==> config.mk <==
export PLATFORM = ihp-sg13g2
export DESIGN_NAME = input_debounce
export DESIGN_NICKNAME = d
export VERILOG_FILES = /design/src/rtl/input_debounce.sv
export SDC_FILE = /design/constraint.sdc
export NUM_CORES = 1
export LEC_CHECK = 0
export ABC_AREA = 1
export BUFFER_PORTS_ARGS = -buffer_cell sg13g2_buf_2
export CORE_ASPECT_RATIO = 1.5
export CORE_MARGIN = 22
export CORE_UTILIZATION = 40
export DETAILED_ROUTE_END_ITERATION = 8
export PLACE_DENSITY = 0.58
export SETUP_SLACK_MARGIN = 0.05
export SLEW_MARGIN = 40
export SYNTH_ARGS = -nofsm -noshare
export SYNTH_HDL_FRONTEND = slang
export SYNTH_SLANG_ARGS = --single-unit
==> constraint.sdc <==
create_clock -name clk -period 1.75 [get_ports clk]
set_input_delay 0.0875 -clock clk [delete_from_list [all_inputs] [get_ports clk]]
set_output_delay 0.0875 -clock clk [all_outputs]
set_load 0.02 [all_outputs]
==> src/rtl/input_debounce.sv <==
// rtl/input_debounce.sv - two-channel synchronizing debouncer with edge pulses and a saturating transition count
module input_debounce #(
    parameter int STABLE_CYCLES = 4
) (
    input  logic       clk,
    input  logic       reset,
    input  logic       raw_a,
    input  logic       raw_b,
    output logic       a,
    output logic       b,
    output logic       a_rise,
    output logic       a_fall,
    output logic       b_rise,
    output logic       b_fall,
    output logic [7:0] change_count
);

    localparam logic [7:0] LAST = 8'(STABLE_CYCLES - 1);

    // Bit 0 is channel A, bit 1 is channel B throughout.
    logic [1:0]      sync1_q, sync1_d;
    logic [1:0]      sync2_q, sync2_d;
    logic [1:0]      level_q, level_d;
    logic [1:0]      rise_q, rise_d;
    logic [1:0]      fall_q, fall_d;
    logic [1:0][7:0] cnt_q, cnt_d;
    logic [7:0]      change_count_q, change_count_d;
    logic [8:0]      count_sum;

    always_comb begin
        sync1_d = {raw_b, raw_a};
        sync2_d = sync1_q;
        level_d = level_q;
        cnt_d   = cnt_q;
        rise_d  = '0;
        fall_d  = '0;
        for (int i = 0; i < 2; i++) begin
            if (sync2_q[i] == level_q[i]) begin
                cnt_d[i] = '0;
            end else if (cnt_q[i] == LAST) begin
                level_d[i] = sync2_q[i];
                cnt_d[i]   = '0;
                rise_d[i]  = sync2_q[i];
                fall_d[i]  = ~sync2_q[i];
            end else begin
                cnt_d[i] = cnt_q[i] + 8'd1;
            end
        end
        // A 9-bit sum lets the carry flag overflow so the count pins at 255.
        count_sum = {1'b0, change_count_q}
                  + 9'(rise_d[0] | fall_d[0])
                  + 9'(rise_d[1] | fall_d[1]);
        change_count_d = count_sum[8] ? 8'hFF : count_sum[7:0];
    end

    always_ff @(posedge clk or posedge reset) begin
        if (reset) begin
            sync1_q        <= '0;
            sync2_q        <= '0;
            level_q        <= '0;
            rise_q         <= '0;
            fall_q         <= '0;
            cnt_q          <= '0;
            change_count_q <= '0;
        end else begin
            sync1_q        <= sync1_d;
            sync2_q        <= sync2_d;
            level_q        <= level_d;
            rise_q         <= rise_d;
            fall_q         <= fall_d;
            cnt_q          <= cnt_d;
            change_count_q <= change_count_d;
        end
    end

    assign a            = level_q[0];
    assign b            = level_q[1];
    assign a_rise       = rise_q[0];
    assign a_fall       = fall_q[0];
    assign b_rise       = rise_q[1];
    assign b_fall       = fall_q[1];
    assign change_count = change_count_q;

endmodule
==> results of run 1 <==
Yosys cell counts:
library cell	n	area [sq um]
xor2_1	1	14.5
inv_2	1	7.26
nor3_2	2	32.7
buf_4	1	14.5
nor2_1	25	181
nor2b_1	3	27.2
nor2_2	1	10.9
o21ai_1	2	18.1
xnor2_1	5	72.6
nand2_2	2	21.8
dfrbpq_1	34	1670
a21o_1	2	25.4
a21oi_2	1	14.5
nand4_1	2	21.8
nand3_1	4	36.3
nand2b_1	2	18.1
nor3_1	13	118
nor4_1	4	43.5
inv_1	23	125
nand2_1	22	160
and3_1	2	25.4
final cells by class:
class	instances	area (sq um)	share of cell area [%]
Inverter	24	132	4.33
Sequential cell	34	1670	54.5
Clock buffer	9	131	4.28
Clock inverter	6	32.7	1.07
Multi-Input combinational cell	93	842	27.6
Timing Repair Buffer	27	252	8.25
flip-flops by register name, summed over array words and instances, names as in the netlist:
register and flops:
sync1_q 2, fall_q 2, cnt_q 16, sync2_q 2, rise_q 2, level_q 2, change_count 8
routing by layer:
metal / vias to the layer above / share of wire [%] / wire length, um / track usage, %
Metal5: - / 0 / 0 / 0
Metal4: 0 / 1.3 / 48 / 0
Metal3: 11 / 38 / 1460 / 5.26
Metal2: 457 / 60 / 2310 / 11.0
Metal1: 587 / - / - / -
kinds of logic (layout without fill, tap and decap cells):
| logic type | after synthesis | after routing |
|---|---|---|
| buf+inv | 25 | 66 |
| flops | 34 | 34 |
| compound gates | 5 | 5 |
| simple gates | 82 | 82 |
| xor+xnor | 6 | 6 |
per-stage QoR:
step                      setup WS, ns  util (%)
after floorplan                  0.371         -
after global placement           0.245      43.7
after detailed placement         0.187      43.7
after CTS                        0.171      46.7
after global routing            0.0313      46.9
final                            0.229      46.9
power groups by stage:
stage                     clock (mW)  sequential, mW  combinational [mW]
after floorplan                    0            1.33               0.188
after global placement             0            1.30               0.337
after detailed placement           0            1.30               0.336
after CTS                      0.394            1.29               0.340
after global routing           0.429            1.30               0.378
final                          0.382            1.29               0.333
worst paths after layout:
check                      startpoint              end  slack [ns]  depth (start not counted)
setup / recovery             cnt_q[0]  change_count[3]        0.23                         11
hold / removal                  reset  change_count[0]        0.18                          2
setup reg to reg             cnt_q[0]  change_count[3]        0.23                         11
hold reg to reg            sync1_q[0]       sync2_q[0]        0.20                          0
max in group asynchronous       reset         cnt_q[0]        1.07                          4
min in group clk           sync1_q[0]       sync2_q[0]        0.20                          0
repair_timing:
item | in CTS | in global routing
resized for setup | 0 | 0
setup buffers | 0 | 1
endpoints found under the setup margin | 0 | 7
hold buffers | 2 | 0
hold endpoints to repair | 2 | 0
==> results.py, run 1 <==
metrics = {
    "status": {
        "status": "finished, final reports clean",
    },
    "synthesis": {
        "synth-seq-cells": 34,
        "synth-xor-area-share_pct": 3.28,
        "synth-simple-area-share_pct": 26.2,
        "synth_compound_area_share_pct": 2.19,
        "synthesis.nets": 156,
        "netlist_instances": 152,
        "synth_comb_area_leader": "simple AND/OR/NAND/NOR gates",
        "synth_area_sq_um": 2650,
        "synth_cell_types": 21,
        "avgSynthCellArea_sq_um": 17.5,
        "ys_warn_count": 1,
        "yosysSeqAreaShare_pct": 62.7,
        "muxShareOfSynthArea_pct": 0,
    },
    "cells_and_area": {
        "layout_common_cells": "dfrbpq_1, inv_1, nor2_1",
        "drive_gt1_share_pct": 17.6,
        "final_common_cell": "dfrbpq_1",
        "fill_cells": 409,
        "area_growth_pct": 15.1,
        "postLayoutCellArea_sq_um": 3060,
        "fin_cells": 193,
        "diodes": 0,
        "fin_nets": 193,
    },
    "detailed_routing": {
        "drtAntennaViolNets": 0,
        "finalWirelength_um": 3820,
        "vias_per_cell": 5.47,
        "firstDrtPassIters": 4,
        "drc_errors": 0,
        "drtIter0Drc": 43,
        "vias": 1055,
        "detail_route.wl_per_cell_um": 19.8,
    },
    "pwr": {
        "p_total_mw": 2.00,
        "switching_share_pct": 22.2,
        "power.switching_uw": 445,
        "vdd_ir_drop_max_uv": 3140,
        "internal-power_mw": 1.56,
        "powerDensity_nw_per_um2": 655,
        "power_frac_seq_pct": 64.3,
        "pwr-share-clk_pct": 19.1,
        "p_leak_nw": 226,
        "p_comb_share_pct": 16.6,
    },
    "critical_path": {
        "cp.required_ns": 1.85,
        "criticalPathCategory": "reg -> reg",
        "worst_path_max_delay_cell": "dfrbpq_1",
        "worst-path-buf-inv": 2,
        "path_cells": "nand2_2, inv_1, nand3_1, nor3_2, a21oi_2, nor3_2, nand3_1, nor2_1, nand3_1, buf_4, nand2_1",
        "end_kind": "flip-flop",
        "startpoint_type": "flip-flop",
        "cp_max_fo": 6,
        "crit_family": "simple AND/OR/NAND/NOR gates",
        "crit_arrival_ns": 1.62,
        "critPathMaxStageDelay_ns": 0.20,
        "crit_top_cell": "nand3_1",
    },
    "sta": {
        "period_needed_ns": 1.52,
        "hold_ws_ns": 0.184,
        "rsz0062_at_grt": "no",
        "fin_tns_setup_ns": 0,
        "finalSetupViolCount": 0,
        "max_slew.worst_pin.slew_ns": 0.239,
        "drv_fanout": 0,
        "finClkSkew_ns": 0.00538,
        "slew_violations": 0,
        "max_freq_ghz": 0.658,
        "max_slew_margin_pct": 90.5,
        "fin_crit_sh_pct": 86.9,
        "hold_viol": 0,
    },
    "clocking": {
        "cts_tree": "done",
        "cts_sinks": 34,
        "clk_latency_ns": 0.22,
        "clk_pin_slew_ns": 0.04,
        "cts_made_buffers": 9,
        "htreeDepth": 3,
        "clockRootBuffer": "buf_4",
        "cts_max_path_buffers": 2,
    },
    "global_route": {
        "grt_max_degree": 9,
        "grt_pass1_vias": 1081,
        "grt_pass1_wl_um": 6300,
        "gr-usage-all-layers_pct": 3.85,
        "overflow": 0,
        "antenna_found_initial": 0,
    },
    "place": {
        "port_buffers": 17,
        "placed_area_sq_um": 2840,
        "hpwl_um": 2930,
        "place_inst": 175,
        "place.gp.congestion": 0.502,
    },
    "floorplanning": {
        "row_count": 26,
        "initial_core_util_pct": 40.8,
        "taps": 0,
        "dieWidth_um": 111,
        "core-area_sq_um": 6510,
        "die_y_um": 144,
        "die_area_sq_um": 15900,
        "ioPinCount": 18,
    },
    "min_path": {
        "worstHoldPathType": "in -> async",
    },
    "run": {
        "maxCapViolCount": 0,
    },
}
Power figures use the tool's default switching activity.
==> run 2: changes to the inputs <==
ABC_AREA = 0   (was 1)
==> run 2 against run 1 <==
  * Via count is 4.1% higher
  * Synthesized cell count shrank 4.6%
  * Maximum frequency is 6.3% higher
  * Global-route usage up 0.15 points
  * Setup slack better by 0.090 ns
  * Cell count shrank 4.1%
  * Non-clock buffer count fell by 2
  * Hold slack improved by 0.010 ns
  * Critical path depth fell by 6
  * Critical path type unchanged
==> results.py, run 2 <==
metrics = {
    "status": {
        "status": "finished, final reports clean",
    },
    "clocking": {
        "clockRootBuffer": "buf_4",
        "clk_pin_slew_ns": 0.04,
        "htreeDepth": 3,
        "cts_made_buffers": 9,
        "clk_latency_ns": 0.23,
        "cts_sinks": 34,
        "cts_max_path_buffers": 2,
        "cts_tree": "done",
        "cts_setup_buffers": 0,
    },
    "synthesis": {
        "avgSynthCellArea_sq_um": 19.2,
        "synthFlopType": "dfrbpq_1",
        "synth-seq-cells": 34,
        "ys_warn_count": 1,
        "synth_top_cell_by_area": "dfrbpq_1",
        "yosys-top-cells-count": "dfrbpq_1, nor2_1, nand2_1, xnor2_1",
        "synth_area_sq_um": 2790,
        "muxShareOfSynthArea_pct": 2.61,
        "synthesis.nets": 149,
        "synth.area.top_cells": "dfrbpq_1, xnor2_1, nor2_1, xor2_1, nand2_1",
        "synth-xor-area-share_pct": 10.4,
        "synth_comb_area_leader": "simple AND/OR/NAND/NOR gates",
        "synth_cell_types": 19,
        "synth-simple-area-share_pct": 21.2,
        "netlist_instances": 145,
        "synth_top_area_share_pct": 59.8,
        "yosysMostFrequentCell": "dfrbpq_1",
        "synth_compound_area_share_pct": 4.23,
        "yosysSeqAreaShare_pct": 59.8,
    },
    "critical_path": {
        "cp.required_ns": 1.85,
        "reg2regPathDepth": 5,
        "critPathMaxStageDelay_ns": 0.26,
        "crit_arrival_ns": 1.53,
        "critPathLaunch": "cnt_q[12]",
        "worst_path_max_delay_cell": "nand4_1",
        "criticalPathCategory": "reg -> reg",
        "rr_startpoint": "cnt_q[12]",
        "startpoint_type": "flip-flop",
        "end_kind": "flip-flop",
        "crit_top_cell": "nand4_1",
        "critical_path_depth": 5,
        "crit_family": "simple AND/OR/NAND/NOR gates",
        "cp_max_fo": 5,
        "r2r-end": "change_count[2]",
        "path_cells": "nor4_2, nand4_1, o21ai_1, nand4_1, nand3_1",
        "worstSetupEndpoint": "change_count[2]",
        "ff2ff_setup_slack_ns": 0.32,
        "worst-path-buf-inv": 0,
    },
    "global_route": {
        "antenna_found_initial": 0,
        "grt_max_degree": 9,
        "gr-usage-all-layers_pct": 4.00,
        "overflow": 0,
        "grt_pass1_wl_um": 6880,
        "grt_pass1_vias": 1137,
    },
    "run": {
        "maxCapViolCount": 0,
    },
    "cells_and_area": {
        "final_common_cell": "dfrbpq_1",
        "largest_reg_flops": 16,
        "diodes": 0,
        "top_register": "cnt_q",
        "fin_nets": 185,
        "fill_cells": 389,
        "layout_common_cells": "dfrbpq_1, nor2_1, buf_2",
        "area_growth_pct": 14.1,
        "drive_gt1_share_pct": 15.1,
    },
    "sta": {
        "finalSetupViolCount": 0,
        "max_slew.worst_pin.slew_ns": 0.236,
        "period_needed_ns": 1.43,
        "max_slew_margin_pct": 90.6,
        "fin_crit_sh_pct": 81.7,
        "fin_tns_setup_ns": 0,
        "drv_fanout": 0,
        "hold_viol": 0,
        "slew_violations": 0,
        "rsz0062_at_grt": "no",
        "finClkSkew_ns": 0.00271,
        "max_freq_ghz": 0.699,
    },
    "detailed_routing": {
        "wl_metal3_um": 1800,
        "finalWirelength_um": 4130,
        "metal4_length_um": 57,
        "firstDrtPassIters": 4,
        "drtIter0Drc": 51,
        "wirelength_metal2_um": 2280,
        "detail_route.wl_per_cell_um": 22.3,
        "drtAntennaViolNets": 0,
        "routed.top_layer": "Metal4",
        "vias_per_cell": 5.94,
        "drc_errors": 0,
        "vias": 1098,
    },
    "floorplanning": {
        "ioPinCount": 18,
        "dieWidth_um": 112,
        "die_y_um": 146,
        "row_count": 26,
        "core-area_sq_um": 6650,
        "initial_core_util_pct": 41.9,
        "die_area_sq_um": 16400,
        "taps": 0,
    },
    "pwr": {
        "power_frac_seq_pct": 64.2,
        "p_comb_share_pct": 16.9,
        "internal-power_mw": 1.56,
        "p_total_mw": 2.04,
        "switching_share_pct": 23.4,
        "powerDensity_nw_per_um2": 641,
        "vdd_ir_drop_max_uv": 2950,
        "p_leak_nw": 231,
        "power.switching_uw": 476,
        "pwr-share-clk_pct": 18.9,
    },
    "min_path": {
        "worstHoldPathType": "reg -> reg",
    },
    "place": {
        "port_buffers": 17,
        "place.gp.congestion": 0.508,
        "hpwl_um": 3100,
    },
}
[run 2: changes by cell type in the layout (fill, tap and decap cells not counted), moves of 5 or more]
cell	previous run	this run
inv_1	29	15
xnor2_1	5	12
xor2_1	1	8
nand4_1	2	7
nand3_1	4	9
nand2_1	22	12
nor3_1	13	5
[run 2: layout make-up]
class	count	area [sq um]	share of cell area, %
flip-flops and latches	34	1670	52.4
multi-input cells	102	1070	33.7
repair buffers	25	230	7.25
clock buffers	9	131	4.11
inverters	9	49.0	1.54
clock inverters	6	32.7	1.03
[run 2: layer usage]
metal | up-vias | global-route usage (%)
Metal5 | - | 0
Metal4 | 0 | 0.0870
Metal3 | 13 | 6.16
Metal2 | 491 | 10.2
Metal1 | 594 | -
[run 2: metrics by stage]
step / hold WS [ns] / utilization, % / cells / setup slack (ns) / cell area, sq um
3_5_place_dp: 0.181 / 44.8 / 168 / 0.340 / 2980
6_report: 0.194 / 47.8 / 185 / 0.320 / 3180
4_1_cts: 0.195 / 47.8 / 185 / 0.302 / 3180
3_3_place_gp: 0.178 / 44.8 / 168 / 0.382 / 2980
5_1_grt: 0.196 / 47.8 / 185 / 0.157 / 3180
2_1_floorplan: 0.120 / - / 145 / 0.507 / 2790
[run 2: cells by family (layout without fill, tap and decap cells)]
| logic type | Yosys count | after routing |
|---|---|---|
| AO/OA/AOI/OAI | 12 | 12 |
| XOR/XNOR | 20 | 20 |
| buffers and inverters | 9 | 49 |
| flip-flops | 34 | 34 |
| multiplexers | 4 | 4 |
| AND/OR/NAND/NOR | 66 | 66 |
[run 2: power by group through the flow]
stage                     logic (mW)  registers [mW]  clock network, mW
after global routing           0.386            1.32              0.432
after floorplan                0.192            1.34                  0
final                          0.344            1.31              0.386
after global placement         0.336            1.32                  0
after detailed placement       0.345            1.32                  0
after CTS                      0.350            1.31              0.401
[run 2: repair_timing]
| action | in CTS | in global routing |
|---|---|---|
| hold buffers | 2 | 0 |
| hold endpoints to repair | 2 | 0 |
| resized for setup | 0 | 0 |
| endpoints found under the setup margin | 0 | 0 |
[run 2: how the worst min path moves through the flow]
stage | start | end | slack (ns) | cells after the start
3_5_place_dp | raw_a | sync1_q[0] | 0.18 | 1
5_1_grt | sync1_q[1] | sync2_q[1] | 0.20 | 0
3_3_place_gp | raw_a | sync1_q[0] | 0.18 | 1
6_report | sync1_q[1] | sync2_q[1] | 0.19 | 0
4_1_cts | sync1_q[1] | sync2_q[1] | 0.19 | 0
2_1_floorplan | raw_a | sync1_q[0] | 0.12 | 0
[run 2: worst reg2reg max path, stage delays in order (launching register included)]
cell	delay [ns]
dfrbpq_1	0.22
nor4_2	0.20
nand4_1	0.26
o21ai_1	0.26
nand4_1	0.24
nand3_1	0.10
==> run 3: changes to the inputs <==
clock period = 1.5 ns   (was 1.75 ns; I/O delays follow)
==> run 3 against run 2 <==
  * Register-to-register slack got worse by 0.15 ns
  * Clock skew rose by 0.0021 ns
  * Sequential share of layout area fell by 0.27 points
==> results.py, run 3 (synthesized netlist as in run 2, its figures left out) <==
metrics = {
    "pwr": {
        "power_frac_seq_pct": 64.2,
        "p_leak_nw": 230,
        "switching_share_pct": 23.4,
        "internal-power_mw": 1.82,
        "vdd_ir_drop_max_uv": 5210,
        "pwr-share-clk_pct": 18.9,
        "p_comb_share_pct": 16.9,
        "powerDensity_nw_per_um2": 745,
        "p_total_mw": 2.38,
        "power.switching_uw": 556,
    },
    "floorplanning": {
        "dieWidth_um": 112,
        "die_area_sq_um": 16400,
        "row_count": 26,
        "initial_core_util_pct": 41.9,
        "die_y_um": 146,
        "core-area_sq_um": 6650,
        "ioPinCount": 18,
        "taps": 0,
    },
    "critical_path": {
        "criticalPathCategory": "reg -> reg",
        "worstSetupEndpoint": "change_count[6]",
        "ff2ff_setup_slack_ns": 0.17,
        "rr_startpoint": "cnt_q[4]",
        "cp_max_fo": 5,
        "end_kind": "flip-flop",
        "reg2regPathDepth": 5,
        "cp.required_ns": 1.61,
        "startpoint_type": "flip-flop",
        "critPathLaunch": "cnt_q[4]",
        "r2r-end": "change_count[6]",
        "crit_arrival_ns": 1.44,
    },
    "sta": {
        "period_needed_ns": 1.33,
        "slew_violations": 0,
        "fin_crit_sh_pct": 89.0,
        "finClkSkew_ns": 0.00478,
        "rsz0062_at_grt": "no",
        "max_slew.worst_pin.slew_ns": 0.238,
        "max_slew_margin_pct": 90.5,
        "max_freq_ghz": 0.749,
        "hold_viol": 0,
        "drv_fanout": 0,
        "fin_tns_setup_ns": 0,
        "finalSetupViolCount": 0,
    },
    "cells_and_area": {
        "final_common_cell": "dfrbpq_1",
        "fin_cells": 187,
        "drive_gt1_share_pct": 15.5,
        "largest_reg_flops": 16,
        "postLayoutCellArea_sq_um": 3200,
        "fin_nets": 187,
        "diodes": 0,
        "layout_common_cells": "dfrbpq_1, nor2_1, buf_2",
        "top_register": "cnt_q",
        "area_growth_pct": 14.7,
    },
    "place": {
        "place.gp.congestion": 0.507,
        "hpwl_um": 3100,
        "placed_area_sq_um": 2980,
        "place_inst": 168,
        "port_buffers": 17,
    },
    "clocking": {
        "cts_sinks": 34,
        "cts_made_buffers": 9,
        "clockRootBuffer": "buf_4",
        "clk_pin_slew_ns": 0.04,
        "htreeDepth": 3,
        "cts_max_path_buffers": 2,
        "postCtsResizedCells": 0,
        "cts_tree": "done",
        "clk_latency_ns": 0.22,
    },
    "detailed_routing": {
        "drc_errors": 0,
        "vias": 1092,
        "drtAntennaViolNets": 0,
        "vias_per_cell": 5.84,
        "firstDrtPassIters": 4,
        "detail_route.wl_per_cell_um": 22.4,
        "finalWirelength_um": 4200,
        "drtIter0Drc": 67,
    },
    "global_route": {
        "overflow": 0,
        "antenna_found_initial": 0,
        "gr-usage-all-layers_pct": 3.96,
        "grt_pass1_vias": 1109,
        "grt_max_degree": 9,
        "grt_pass1_wl_um": 6790,
    },
    "min_path": {
        "worstHoldPathType": "reg -> reg",
        "holdCritStartpoint": "sync1_q[0]",
    },
    "status": {
        "status": "finished, final reports clean",
    },
    "run": {
        "maxCapViolCount": 0,
    },
}
[run 3: final cells by class]
cell class	instances	area, sq um
inverters	9	49.0
fillers	393	3460
repair buffers	27	247
flip-flops and latches	34	1670
multi-input cells	102	1070
clock buffers	9	131
clock inverters	6	32.7
[run 3: per-stage QoR]
stage               worst slack, ns  utilization [%]  hold WS [ns]
floorplan                     0.257                -         0.107
global placement              0.184             44.9         0.169
detailed placement            0.141             44.9         0.168
CTS                           0.114             47.8         0.200
global route                 0.0758             48.0         0.203
finish                        0.166             48.0         0.200
[run 3: critical path, cell delays in order, from the launching register on]
cell and delay, ns:
dfrbpq_1 0.23, nor4_2 0.19, and3_1 0.21, nand4_1 0.25, a21oi_1 0.16, mux2_1 0.18
[run 3: repair_timing]
item | 4_1_cts | 5_1_grt
hold buffers | 2 | 0
endpoints found under the hold margin | 2 | 0
setup buffers | 0 | 2
endpoints found under the setup margin | 0 | 3
[run 3: power by group through the flow]
stage               logic (mW)  clock network, mW  registers [mW]
CTS                      0.406              0.466            1.53
global placement         0.396                  0            1.54
detailed placement       0.398                  0            1.54
floorplan                0.224                  0            1.56
global route             0.452              0.499            1.54
finish                   0.402              0.449            1.53
[run 3: layer usage]
layer   wire, um  vias up  global-route usage (%)
Metal1         -      594                       -
Metal4         7        0                       0
Metal5         0        -                       0
Metal3      1830        4                    6.29
Metal2      2360      494                    9.95
[run 3: worst min path at each step]
stage	end	slack [ns]	cells after the start
2_1_floorplan	sync1_q[0]	0.11	0
3_3_place_gp	sync1_q[1]	0.17	1
3_5_place_dp	sync1_q[1]	0.17	1
4_1_cts	sync2_q[0]	0.20	0
5_1_grt	sync2_q[1]	0.20	0
6_report	sync2_q[0]	0.20	0
